File: src/rtl/amber_boot_loader_pkg.sv
// Shared constants for the amber boot loader: frame header byte, error codes, state encodings.
// Benches import this package to decode state and error values.
package amber_boot_loader_pkg;

    localparam logic [7:0] BOOT_HDR = 8'hA5;

    typedef enum logic [1:0] {
        BOOT_ERR_NONE    = 2'b00,
        BOOT_ERR_CSUM    = 2'b01,
        BOOT_ERR_COUNT   = 2'b10,
        BOOT_ERR_TIMEOUT = 2'b11
    } boot_err_e;

    typedef enum logic [2:0] {
        BOOT_ST_IDLE   = 3'd0,
        BOOT_ST_CNT_HI = 3'd1,
        BOOT_ST_CNT_LO = 3'd2,
        BOOT_ST_DATA0  = 3'd3,
        BOOT_ST_DATA1  = 3'd4,
        BOOT_ST_DATA2  = 3'd5,
        BOOT_ST_CSUM   = 3'd6,
        BOOT_ST_RUN    = 3'd7
    } boot_state_e;

endpackage

File: src/rtl/amber_boot_timeout.sv
// Inter-byte watchdog: counts enabled idle cycles, cleared by activity, pulses expire at LIMIT.
module amber_boot_timeout #(
    parameter int LIMIT = 16
) (
    input  logic iw_clk,
    input  logic iw_rst_n,
    input  logic iw_clear,
    input  logic iw_en,
    output logic ow_expire
);

    localparam int CW = (LIMIT > 1) ? $clog2(LIMIT) : 1;

    logic [CW-1:0] cnt_reg;

    // Expiry is suppressed in a cycle with activity, so a byte arriving on the last cycle still counts.
    assign ow_expire = iw_en & ~iw_clear & (cnt_reg == CW'(LIMIT - 1));

    always_ff @(posedge iw_clk) begin
        if (!iw_rst_n || iw_clear || ow_expire) begin
            cnt_reg <= '0;
        end else if (iw_en) begin
            cnt_reg <= cnt_reg + 1'b1;
        end
    end

endmodule

File: src/rtl/amber_boot_loader.sv
// Framed byte-stream program loader: writes 24-bit words into instruction memory from address 0
// and releases the core from reset once a frame with a matching checksum has been loaded.
module amber_boot_loader
    import amber_boot_loader_pkg::*;
#(
    parameter int ADDR_W      = 12,
    parameter int DEPTH       = 4096,
    parameter int TIMEOUT_CYC = 0
) (
    input  logic              iw_clk,
    input  logic              iw_rst_n,
    input  logic [7:0]        iw_rx_data,
    input  logic              iw_rx_valid,
    output logic              ow_rx_ready,
    input  logic              iw_reboot,
    output logic              ow_imem_we,
    output logic [ADDR_W-1:0] ow_imem_addr,
    output logic [23:0]       ow_imem_wdata,
    output logic              ow_core_rst,
    output logic              ow_busy,
    output logic              ow_done,
    output logic              ow_err,
    output logic [1:0]        ow_err_code
);

    localparam logic [ADDR_W:0] LAST_WORD = (ADDR_W + 1)'(1);

    boot_state_e       state_reg;
    boot_err_e         err_code_reg;
    logic [7:0]        sum_reg;
    logic [7:0]        cnt_hi_reg;
    logic [7:0]        byte_hi_reg;
    logic [7:0]        byte_mid_reg;
    logic [ADDR_W:0]   words_left_reg;
    logic              we_reg;
    logic [ADDR_W-1:0] addr_reg;
    logic [23:0]       wdata_reg;
    logic              core_rst_reg;
    logic              busy_reg;
    logic              done_reg;
    logic              err_reg;

    logic              accept;
    logic              expire;
    logic [15:0]       cnt_full;

    assign ow_rx_ready = (state_reg != BOOT_ST_RUN) & ~iw_reboot;
    assign accept      = iw_rx_valid & ow_rx_ready;
    assign cnt_full    = {cnt_hi_reg, iw_rx_data};

    generate
        if (TIMEOUT_CYC > 0) begin : g_timeout
            amber_boot_timeout #(
                .LIMIT(TIMEOUT_CYC)
            ) u_timeout (
                .iw_clk   (iw_clk),
                .iw_rst_n (iw_rst_n),
                .iw_clear (accept | iw_reboot),
                .iw_en    (busy_reg),
                .ow_expire(expire)
            );
        end else begin : g_no_timeout
            assign expire = 1'b0;
        end
    endgenerate

    always_ff @(posedge iw_clk) begin
        if (!iw_rst_n) begin
            state_reg      <= BOOT_ST_IDLE;
            err_code_reg   <= BOOT_ERR_NONE;
            sum_reg        <= '0;
            cnt_hi_reg     <= '0;
            byte_hi_reg    <= '0;
            byte_mid_reg   <= '0;
            words_left_reg <= '0;
            we_reg         <= 1'b0;
            addr_reg       <= '0;
            wdata_reg      <= '0;
            core_rst_reg   <= 1'b1;
            busy_reg       <= 1'b0;
            done_reg       <= 1'b0;
            err_reg        <= 1'b0;
        end else begin
            we_reg <= 1'b0;
            // The address advances once the word presented on the write port has retired.
            if (we_reg) begin
                addr_reg <= addr_reg + 1'b1;
            end

            if (iw_reboot) begin
                state_reg    <= BOOT_ST_IDLE;
                core_rst_reg <= 1'b1;
                done_reg     <= 1'b0;
                busy_reg     <= 1'b0;
                addr_reg     <= '0;
            end else if (expire) begin
                state_reg    <= BOOT_ST_IDLE;
                busy_reg     <= 1'b0;
                err_reg      <= 1'b1;
                err_code_reg <= BOOT_ERR_TIMEOUT;
            end else if (accept) begin
                case (state_reg)
                    BOOT_ST_IDLE: begin
                        if (iw_rx_data == BOOT_HDR) begin
                            state_reg    <= BOOT_ST_CNT_HI;
                            busy_reg     <= 1'b1;
                            err_reg      <= 1'b0;
                            err_code_reg <= BOOT_ERR_NONE;
                            sum_reg      <= '0;
                            addr_reg     <= '0;
                        end
                    end
                    BOOT_ST_CNT_HI: begin
                        cnt_hi_reg <= iw_rx_data;
                        sum_reg    <= sum_reg + iw_rx_data;
                        state_reg  <= BOOT_ST_CNT_LO;
                    end
                    BOOT_ST_CNT_LO: begin
                        sum_reg        <= sum_reg + iw_rx_data;
                        words_left_reg <= (ADDR_W + 1)'(cnt_full);
                        if ({16'd0, cnt_full} > 32'(DEPTH)) begin
                            state_reg    <= BOOT_ST_IDLE;
                            busy_reg     <= 1'b0;
                            err_reg      <= 1'b1;
                            err_code_reg <= BOOT_ERR_COUNT;
                        end else if (cnt_full == 16'd0) begin
                            state_reg <= BOOT_ST_CSUM;
                        end else begin
                            state_reg <= BOOT_ST_DATA0;
                        end
                    end
                    BOOT_ST_DATA0: begin
                        byte_hi_reg <= iw_rx_data;
                        sum_reg     <= sum_reg + iw_rx_data;
                        state_reg   <= BOOT_ST_DATA1;
                    end
                    BOOT_ST_DATA1: begin
                        byte_mid_reg <= iw_rx_data;
                        sum_reg      <= sum_reg + iw_rx_data;
                        state_reg    <= BOOT_ST_DATA2;
                    end
                    BOOT_ST_DATA2: begin
                        wdata_reg      <= {byte_hi_reg, byte_mid_reg, iw_rx_data};
                        we_reg         <= 1'b1;
                        sum_reg        <= sum_reg + iw_rx_data;
                        words_left_reg <= words_left_reg - 1'b1;
                        state_reg      <= (words_left_reg == LAST_WORD) ? BOOT_ST_CSUM : BOOT_ST_DATA0;
                    end
                    BOOT_ST_CSUM: begin
                        busy_reg <= 1'b0;
                        if (iw_rx_data == sum_reg) begin
                            state_reg    <= BOOT_ST_RUN;
                            core_rst_reg <= 1'b0;
                            done_reg     <= 1'b1;
                        end else begin
                            state_reg    <= BOOT_ST_IDLE;
                            err_reg      <= 1'b1;
                            err_code_reg <= BOOT_ERR_CSUM;
                        end
                    end
                    default: begin
                        state_reg <= state_reg;
                    end
                endcase
            end
        end
    end

    assign ow_imem_we    = we_reg;
    assign ow_imem_addr  = addr_reg;
    assign ow_imem_wdata = wdata_reg;
    assign ow_core_rst   = core_rst_reg;
    assign ow_busy       = busy_reg;
    assign ow_done       = done_reg;
    assign ow_err        = err_reg;
    assign ow_err_code   = err_code_reg;

endmodule

File: config.mk
export PLATFORM = asap7
export DESIGN_NAME = amber_boot_loader
export DESIGN_NICKNAME = d
export VERILOG_FILES = /design/src/rtl/amber_boot_loader_pkg.sv /design/src/rtl/amber_boot_timeout.sv /design/src/rtl/amber_boot_loader.sv
export SDC_FILE = /design/constraint.sdc
export NUM_CORES = 1
export LEC_CHECK = 0
export BUFFER_PORTS_ARGS = -buffer_cell BUFx3_ASAP7_75t_R
export CAP_MARGIN = 0
export CORE_AREA = 1 1 16.8 17
export CORNER = WC
export DETAILED_ROUTE_END_ITERATION = 10
export DIE_AREA = 0 0 17.8 18
export GPL_TIMING_DRIVEN = 0
export PLACE_DENSITY = 0.48
export SLEW_MARGIN = 15
export SYNTH_ARGS = -nofsm -noshare
export SYNTH_HDL_FRONTEND = slang
export SYNTH_HIERARCHICAL = 1
export SYNTH_MINIMUM_KEEP_SIZE = 0
export SYNTH_SLANG_ARGS = --single-unit
export TNS_END_PERCENT = 10
File: constraint.sdc
# times in ps, capacitances in fF
create_clock -name iw_clk -period 520 [get_ports iw_clk]
set_input_delay 78 -clock iw_clk [delete_from_list [all_inputs] [get_ports iw_clk]]
set_output_delay 78 -clock iw_clk [all_outputs]
set_load 3 [all_outputs]
==> results of run 1 <==
[metrics by stage]
stage	worst slack [ps]	utilization [%]	hold slack [ps]
final	7.54	33.9	46.9
after global routing	-12.8	33.9	41.8
after CTS	-1.83	33.8	43.2
after detailed placement	-58.3	33.0	83.0
after global placement	-55.0	33.0	79.2
after floorplan	8.69	-	76.5
[cell families after synthesis]
logic type / synth area share [%]
XOR/XNOR: 3.51
buffers and inverters: 14.0
flip-flops: 36.1
AND/OR/NAND/NOR: 22.7
adder cells (fa/ha/maj): 1.63
AO/OA/AOI/OAI: 22.0
[cell type report]
type                    instances  area share, %
multi-input cells             342           43.7
clock buffers                  11           1.48
plain buffers                  92           8.12
clock inverters                 5           1.11
repair buffers                 56           5.77
inverters                      78           4.09
flip-flops and latches         91           31.7
well taps                     116           4.04
[Yosys cell counts, drive strengths merged]
cell type   n
AND4       14
AO221       6
AND5        6
BUF        93
AO21       26
AO22        4
AO32        1
AOI21       7
FA          2
MAJ         6
INV        78
AND3       25
NOR2       13
AND2       21
AOI221      1
OA31        1
OA21       19
XOR2       10
NOR3        5
AOI211      2
NAND2      69
NAND3       3
OAI22       3
OAI21       9
XNOR2       6
OR3        11
OR2         2
OA211      61
AO31        1
DFFHQN     91
OR4         8
[timing repair]
item / in CTS / in global routing
resized for setup: 0 / 3
setup buffers: 1 / 3
endpoints found under the setup margin: 2 / 12
endpoints found under the hold margin: 0 / 0
pin swaps: 1 / 2
[power groups by stage]
stage / logic, mW / clock network, mW / registers [mW]
after floorplan: 0.0113 / 0 / 0.169
after global placement: 0.0165 / 0 / 0.169
after detailed placement: 0.0165 / 0 / 0.169
after CTS: 0.0165 / 0.104 / 0.162
after global routing: 0.0173 / 0.108 / 0.162
final: 0.0163 / 0.101 / 0.162
[layer usage]
metal	vias to the layer above	wire length, um	global-route usage (%)
M4	49	80	1.51
M6	0	0	0
M7	-	0	0
M1	2112	-	-
M3	208	849	13.3
M5	0	42	1.60
M2	2959	709	14.8
[worst max-delay path by stage]
stage / endpoint / depth (start not counted) / slack (ps)
2_1_floorplan: sum_reg[7]$_SDFFE_PN0P_ / 10 / 9
5_1_grt: sum_reg[7]$_SDFFE_PN0P_ / 10 / -13
6_report: sum_reg[7]$_SDFFE_PN0P_ / 10 / 8
4_1_cts: sum_reg[7]$_SDFFE_PN0P_ / 10 / -2
3_5_place_dp: sum_reg[7]$_SDFFE_PN0P_ / 11 / -58
3_3_place_gp: sum_reg[7]$_SDFFE_PN0P_ / 11 / -55
[critical path: cells and delay by family, from the launching register on]
| family | cells | cell delay (ps) |
|---|---|---|
| AOI/OAI and AO/OA | 3 | 126 |
| adders and majority gates | 3 | 147 |
| buffers and inverters | 2 | 55 |
| DFF | 1 | 94 |
| and+or+nand+nor | 2 | 74 |
==> flow_metrics.tcl, run 1 <==
set metrics [dict create \
    status "finished, final reports clean" \
    min_path_cells 3 \
    clkSlewWorstSetupHoldPaths_ps 45 \
    fin_cells 791 \
    drt_first_pass_iters 5 \
    p_clk_share_pct 36.2 \
    drc 0 \
    hold_violations 0 \
    clock_latency_ps 98 \
    worstMarginPinSlew_ps 124 \
    worstPathRequired_ps 603 \
    dp.cells 772 \
    drt_iter0_drc 159 \
    numCtsBuffers 9 \
    gr-total-overflow 0 \
    fmax_mhz 1950 \
    r2r_slack_ps 8 \
    drtAntennaViolNets 0 \
    slew_violations 0 \
    critPathLaunch "sum_reg[0]$_SDFFE_PN0P_" \
    yosysTopAreaCellShare_pct 36.1 \
    drv_cap 0 \
    reg2regPathDepth 10 \
    ys_ff_latch 91 \
    switching_share_pct 25.9 \
    coreArea_um2 247 \
    crit_path_top_delay_cell "DFFHQNx1" \
    p_switching_uw 72.3 \
    syn_avg_cell_area_um2 0.122 \
    dp_hpwl_mm 1.25 \
    slew-limit-headroom_pct 61.3 \
    combPwrFrac_pct 5.8 \
    syn_nets 618 \
    drive_above_1_share_pct 44.1 \
    ios 56 \
    grt_pass1_vias 5001 \
    holdBufCountCts 0 \
    worst-setup-path-type "reg -> reg" \
    irDropWorstVdd_uv 985 \
    rsz0062_at_grt "yes" \
    min_to "ow_done$_SDFFE_PP0P_" \
    grt.total_usage_pct 6.44 \
    die_h_um 18 \
    mostFrequentLayoutCells "DFFHQNx1, BUFx2, INVx1" \
    finClkSkew_ps 7.34 \
    power_leakage_nw 1280 \
    r2r-end "sum_reg[7]$_SDFFE_PN0P_" \
    row_count 58 \
    powerDensity_mw_per_mm2 3330 \
    routed_wl_mm 1.68 \
    finalPower_uw 279 \
    final-setup-viol-count 0 \
    multi_input_area_um2 36.7 \
    nFillCells 1216 \
    gp_congestion 0.543 \
    ys_types 37 \
    cp_cell_sequence "INVx1 -> NAND2x1 -> FAx1 -> FAx1 -> INVx1 -> MAJx2 -> AO221x1 -> AND3x2 -> OA211x2 -> OA31x2" \
    io_buffers 52 \
    ys_seq_area_share_pct 36.1 \
    min_from "iw_rst_n" \
    synthCells 604 \
    vias_per_cell 6.74 \
    start_util_pct 29.7 \
    period_share_pct 98.5 \
    num_vias 5328 \
    clock-root-buffer "BUFx4" \
    largest_reg_flops 24 \
    cts_htree_levels 3 \
    cts_tree "built" \
    cts_max_path_buffers 2 \
    dpl_cell_area_um2 81.4 \
    worst_ep_arrival_time_ps 596 \
    worstSetupEndpointType "register" \
    die_w_um 17.8 \
    finalInstanceArea_um2 83.8 \
    final_common_cell "DFFHQNx1" \
    avgRoutedWirePerCell_um 2.13 \
    syn_area_um2 73.5 \
    fin_crit_ps 512 \
    ys_warn_count 32 \
    start_kind "register" \
    worst_hold_path_type "in -> reg" \
    max_stage_delay_ps 94 \
    sequentialPowerShare_pct 58.0 \
    clkSinkCount 91 \
    yosys-top-cells-area "DFFHQNx1, OA211x2, BUFx2, NAND2x1, INVx1" \
    grt_pass1_wl_mm 2.63 \
    seqCellArea_um2 26.5 \
    nets 684 \
    fin_tns_setup_ps 0 \
    antennaDiodeCount 0 \
    p_int_uw 206 \
    dieArea_um2 320 \
    path_max_fanout 3 \
    synth_top_area_cell "DFFHQNx1" \
    syn_to_final_growth_pct 14.1 \
    r2r_start "sum_reg[0]$_SDFFE_PN0P_" \
    grt_max_degree 20 \
]
(Power assumes the default switching activity.)
==> run 2, diff against run 1 <==
Settings changed: CELL_PAD_IN_SITES_DETAIL_PLACEMENT set to 1, CELL_PAD_IN_SITES_GLOBAL_PLACEMENT set to 2, CORE_AREA 1 1 16.8 17 to 1 1 15.4 18.5, DIE_AREA 0 0 17.8 18 to 0 0 16.4 19.5, PLACE_DENSITY 0.48 to 0.67.
==> run 2 against run 1 <==
Net effect:
- sequential share of layout area is 0.27 points lower
- first-iteration DRC count is 36% lower
- count of clock-buffer cells in the layout is 3 higher
- clock power is 22% higher
- total power is 7.9% higher
- core utilization is 0.12 points higher
- setup slack better by 3.7 ps
- combinational power hardly changed
- critical path depth stayed put
- die area is 0.19% lower
- fmax is 0.72% higher
- hold slack worse by 0.96 ps
==> flow_metrics.tcl, run 2 (synthesized netlist as in run 1, its figures left out) <==
set metrics [dict create \
    worst_slack_ps 11.2 \
    clock_latency_ps 101 \
    period_share_pct 97.8 \
    cts_tree "built" \
    r2r_start "sum_reg[0]$_SDFFE_PN0P_" \
    dp.cells 784 \
    path_max_fanout 2 \
    grt_max_degree 16 \
    coreArea_um2 248 \
    gp_congestion 0.560 \
    endpoint "sum_reg[7]$_SDFFE_PN0P_" \
    finalPower_uw 301 \
    largest_reg_flops 24 \
    drt_first_pass_iters 4 \
    avgRoutedWirePerCell_um 2.22 \
    use_m2_pct 14.6 \
    start_util_pct 29.6 \
    drtAntennaViolNets 0 \
    routed_wl_mm 1.78 \
    r2r_slack_ps 11 \
    worstPathRequired_ps 605 \
    worstMarginPinSlew_ps 133 \
    antennaDiodeCount 0 \
    power_leakage_nw 1300 \
    die_h_um 19.5 \
    hold_violations 0 \
    holdBufCountCts 0 \
    fin_cells 803 \
    grt.total_usage_pct 6.89 \
    num_vias 5266 \
    gr-total-overflow 0 \
    dr_wl_m3_um 946 \
    powerDensity_mw_per_mm2 3560 \
    worst_hold_path_type "in -> reg" \
    mostFrequentLayoutCells "DFFHQNx1, BUFx2, INVx1" \
    clkSinkCount 91 \
    nFillCells 1471 \
    use_m4_pct 1.52 \
    status "finished, final reports clean" \
    fmax_mhz 1970 \
    m4RoutedLength_um 74 \
    nets 684 \
    syn_to_final_growth_pct 15.1 \
    row_count 64 \
    drv_cap 0 \
    irDropWorstVdd_uv 1210 \
    top_usage_layer "M3" \
    grt_pass1_vias 5176 \
    vias_per_cell 6.56 \
    worst_ep_arrival_time_ps 594 \
    m2_length_um 705 \
    reg2regPathDepth 10 \
    place_ws_ps -61.5 \
    clock-root-buffer "BUFx4" \
    clkSlewWorstSetupHoldPaths_ps 44 \
    worst-setup-path-type "reg -> reg" \
    numCtsBuffers 9 \
    grt_util_m3_pct 14.9 \
    worstSetupEndpointType "register" \
    fin_crit_ps 509 \
    rsz0062_at_grt "yes" \
    final_common_cell "DFFHQNx1" \
    drc 0 \
    min_path_cells 3 \
    drt_iter0_drc 101 \
    dp_hpwl_mm 1.33 \
    slew_violations 0 \
    dieArea_um2 320 \
    grt_pass1_wl_mm 2.72 \
    drive_above_1_share_pct 44.1 \
    critPathLaunch "sum_reg[0]$_SDFFE_PN0P_" \
    io_buffers 52 \
    cts_max_path_buffers 2 \
    cts_htree_levels 3 \
    slew-limit-headroom_pct 58.4 \
    ios 56 \
    die_w_um 16.4 \
    r2r-end "sum_reg[7]$_SDFFE_PN0P_" \
    start_kind "register" \
    final-setup-viol-count 0 \
    finClkSkew_ps 10.2 \
]
run 2: routing by layer:
layer / vias to the layer above / share of wire, %
M3: 161 / 53
M6: 0 / 0
M2: 2935 / 40
M4: 58 / 4.2
M5: 0 / 3.1
M1: 2112 / -
M7: - / 0
run 2: how the worst min path moves through the flow:
stage / to / start / slack [ps]
final: ow_done$_SDFFE_PP0P_ / iw_rst_n / 46
after global routing: ow_done$_SDFFE_PP0P_ / iw_rst_n / 42
after CTS: ow_done$_SDFFE_PP0P_ / iw_rst_n / 43
after detailed placement: ow_done$_SDFFE_PP0P_ / ow_done$_SDFFE_PP0P_ / 82
after global placement: ow_done$_SDFFE_PP0P_ / ow_done$_SDFFE_PP0P_ / 79
after floorplan: ow_done$_SDFFE_PP0P_ / ow_done$_SDFFE_PP0P_ / 76
run 2: what timing repair did:
action,in CTS,in global routing
endpoints found under the setup margin,4,20
setup buffers,3,0
resized for setup,1,4
pin swaps,2,1
cloned,0,0
run 2: final cells by class:
class,instances,area (um2),area share [%]
multi-input combinational,342,36.7,43.4
sequential,91,26.5,31.4
buffer,93,6.91,8.17
timing repair buffer,55,4.77,5.64
tap,128,3.73,4.41
inverter,78,3.43,4.05
clock buffer,14,2.10,2.48
clock inverter,2,0.423,0.500
run 2: critical path, stage by stage, from the launching register on:
cell and delay (ps):
DFFHQNx1 89, INVx1 27, NAND2x1 22, FAx1 56
FAx1 48, INVx1 26, MAJx2 41, AO221x1 48
AND3x1 52, OA211x2 47, OA31x2 38
run 2: power by group:
group	internal, mW	total (mW)	switching [mW]
logic	0.00529	0.0163	0.0100
registers	0.162	0.162	0.0000181
clock network	0.0636	0.123	0.0593
run 2: through the flow:
stage	TNS [ps]	cell area, um2	util [%]	hold WS [ps]
floorplan	0	73.5	-	76.5
global placement	-92.5	81.7	32.9	79.2
detailed placement	-101	81.7	32.9	81.7
CTS	0	84.5	34.0	42.5
global route	-11.0	84.5	34.1	41.5
finish	0	84.5	34.1	46.0
==> run 3, diff against run 2 <==
Settings changed: CORE_AREA 1 1 15.4 18.5 to 2 2 16.4 19.5, DIE_AREA 0 0 16.4 19.5 to 0 0 18.4 21.5, SYNTH_HIERARCHICAL 1 to not set, SYNTH_MINIMUM_KEEP_SIZE 0 to not set.
==> run 3 against run 2 <==
Net effect:
- non-clock buffer count is 2 higher
- largest cell class unchanged
- largest power group unchanged
- sequential cell count stayed put
- clock skew is 0.69 ps lower
- critical endpoint unchanged
==> flow_metrics.tcl, run 3 <==
set metrics [dict create \
    clkSlewWorstSetupHoldPaths_ps 43 \
    yosysTopAreaCellShare_pct 36.1 \
    worst_hold_path_type "in -> reg" \
    die_h_um 21.5 \
    ys_warn_count 1 \
    ys_types 37 \
    dp_hpwl_mm 1.42 \
    worstSetupEndpointType "register" \
    powerDensity_mw_per_mm2 3290 \
    routed_wl_mm 1.87 \
    cp_cell_sequence "INVx1 -> NAND2x1 -> FAx1 -> FAx1 -> INVx1 -> MAJx2 -> AO221x1 -> AND3x2 -> OA211x2 -> OA31x2" \
    dieArea_um2 396 \
    place_ws_ps -61.3 \
    utilization_pct 34.1 \
    worst_slack_ps 14.8 \
    worst_ep_arrival_time_ps 590 \
    cts_htree_levels 3 \
    vias_per_cell 6.67 \
    ys_ff_latch 91 \
    synthCells 604 \
    worstMarginPinSlew_ps 132 \
    r2r_slack_ps 15 \
    slew-limit-headroom_pct 58.8 \
    ys.flop_type "DFFHQNx1" \
    grt_pass1_vias 5241 \
    fmax_mhz 1980 \
    ys_seq_area_share_pct 36.1 \
    max_stage_delay_ps 94 \
    drt_first_pass_iters 3 \
    status "finished, final reports clean" \
    cts_max_path_buffers 2 \
    drt_iter0_drc 149 \
    nFillCells 1506 \
    final-setup-viol-count 0 \
    mostFrequentLayoutCells "DFFHQNx1, BUFx2, INVx1" \
    path_delay_family "adder cells" \
    io_buffers 52 \
    irDropWorstVdd_uv 1070 \
    worst-setup-path-type "reg -> reg" \
    start_util_pct 29.7 \
    syn_to_final_growth_pct 14.6 \
    fin_crit_ps 505 \
    drive_above_1_share_pct 44.5 \
    synth_top_area_cell "DFFHQNx1" \
    largest_reg_flops 24 \
    drtAntennaViolNets 0 \
    crit_path_top_delay_cell "DFFHQNx1" \
    cts_tree "built" \
    drc 0 \
    nets 686 \
    start_kind "register" \
    final_common_cell "DFFHQNx1" \
    rsz0062_at_grt "yes" \
    syn_nets 618 \
    clock_latency_ps 101 \
    finClkSkew_ps 9.46 \
    grt_pass1_wl_mm 2.85 \
    seqCellArea_um2 26.5 \
    synth_common_cells "DFFHQNx1, BUFx2, INVx1" \
    slew_violations 0 \
    dpl_cell_area_um2 81.7 \
    grt.total_usage_pct 5.74 \
    grt_max_degree 16 \
    async_flop_share_pct 0 \
    finalInstanceArea_um2 84.2 \
    gr-total-overflow 0 \
    yosys-top-cells-area "DFFHQNx1, OA211x2, BUFx2, NAND2x1, INVx1" \
    num_vias 5368 \
    syn_avg_cell_area_um2 0.122 \
    power_leakage_nw 1290 \
    numCtsBuffers 9 \
    die_w_um 18.4 \
    worstPathRequired_ps 605 \
    cp_num_buf_inv 2 \
    clock-root-buffer "BUFx4" \
    multi_input_area_um2 36.7 \
    period_share_pct 97.2 \
    avgRoutedWirePerCell_um 2.32 \
    synth_most_common_cell "DFFHQNx1" \
    clkSinkCount 91 \
    finalPower_uw 277 \
    antennaDiodeCount 0 \
    coreArea_um2 247 \
    syn_area_um2 73.5 \
    path_max_fanout 3 \
    hold_violations 0 \
    drv_cap 0 \
    gp_congestion 0.571 \
    ios 56 \
    row_count 64 \
]
[run 3: power breakdown]
part	internal [mW]	total [mW]	leakage (nW)	switching [mW]
clock	0.0388	0.0989	28.3	0.0600
sequential	0.162	0.162	228	0.0000181
combinational	0.00530	0.0165	1040	0.0102
[run 3: final cells by class]
cell class | instances | area share (%)
Buffer | 93 | 8.22
Clock buffer | 13 | 1.64
Clock inverter | 3 | 0.658
Sequential cell | 91 | 31.5
Inverter | 78 | 4.07
Timing Repair Buffer | 57 | 5.92
Multi-Input combinational cell | 342 | 43.5
Tap cell | 128 | 4.43
[run 3: cells by family after synthesis]
| logic type | synth area share, % |
|---|---|
| compound gates | 22.0 |
| xor+xnor | 3.51 |
| fa+ha+maj | 1.63 |
| buf+inv | 14.0 |
| flops | 36.1 |
| simple gates | 22.7 |
[run 3: repair_timing]
| action | in CTS | in global routing |
|---|---|---|
| gates resized for setup | 3 | 4 |
| hold buffers | 0 | 0 |
| setup buffers | 2 | 3 |
| endpoints found under the setup margin | 8 | 12 |
| pin swaps | 2 | 6 |
| hold endpoints to repair | 0 | 0 |
[run 3: path summary, 6_finish.rpt]
check | startpoint | endpoint | cells past startpoint
worst min-delay path | iw_rst_n | ow_done$_SDFFE_PP0P_ | 3
worst min register to register | ow_done$_SDFFE_PP0P_ | ow_done$_SDFFE_PP0P_ | 1
worst max-delay path | sum_reg[0]$_SDFFE_PN0P_ | sum_reg[7]$_SDFFE_PN0P_ | 10
worst max register to register | sum_reg[0]$_SDFFE_PN0P_ | sum_reg[7]$_SDFFE_PN0P_ | 10
[run 3: tightest hold or removal path, cell delays in order]
cell	delay [ps]
BUFx3	26
NAND2x1	37
AOI21x1	20
[run 3: per-stage QoR]
stage               setup TNS [ps]  std cells  hold slack, ps
floorplan                        0        604            76.5
global placement             -94.7        784            79.2
detailed placement            -108        784            80.6
CTS                          -2.26        802            34.2
global route                 -9.19        805            34.1
finish                           0        805            36.9
[run 3: routing by layer]
layer | track usage, % | wire length [um] | vias up
M1 | - | - | 2116
M2 | 11.8 | 736 | 3032
M3 | 12.7 | 990 | 167
M4 | 1.37 | 75 | 53
M5 | 1.72 | 64 | 0
M6 | 0 | 0 | 0
M7 | 0 | 0 | -
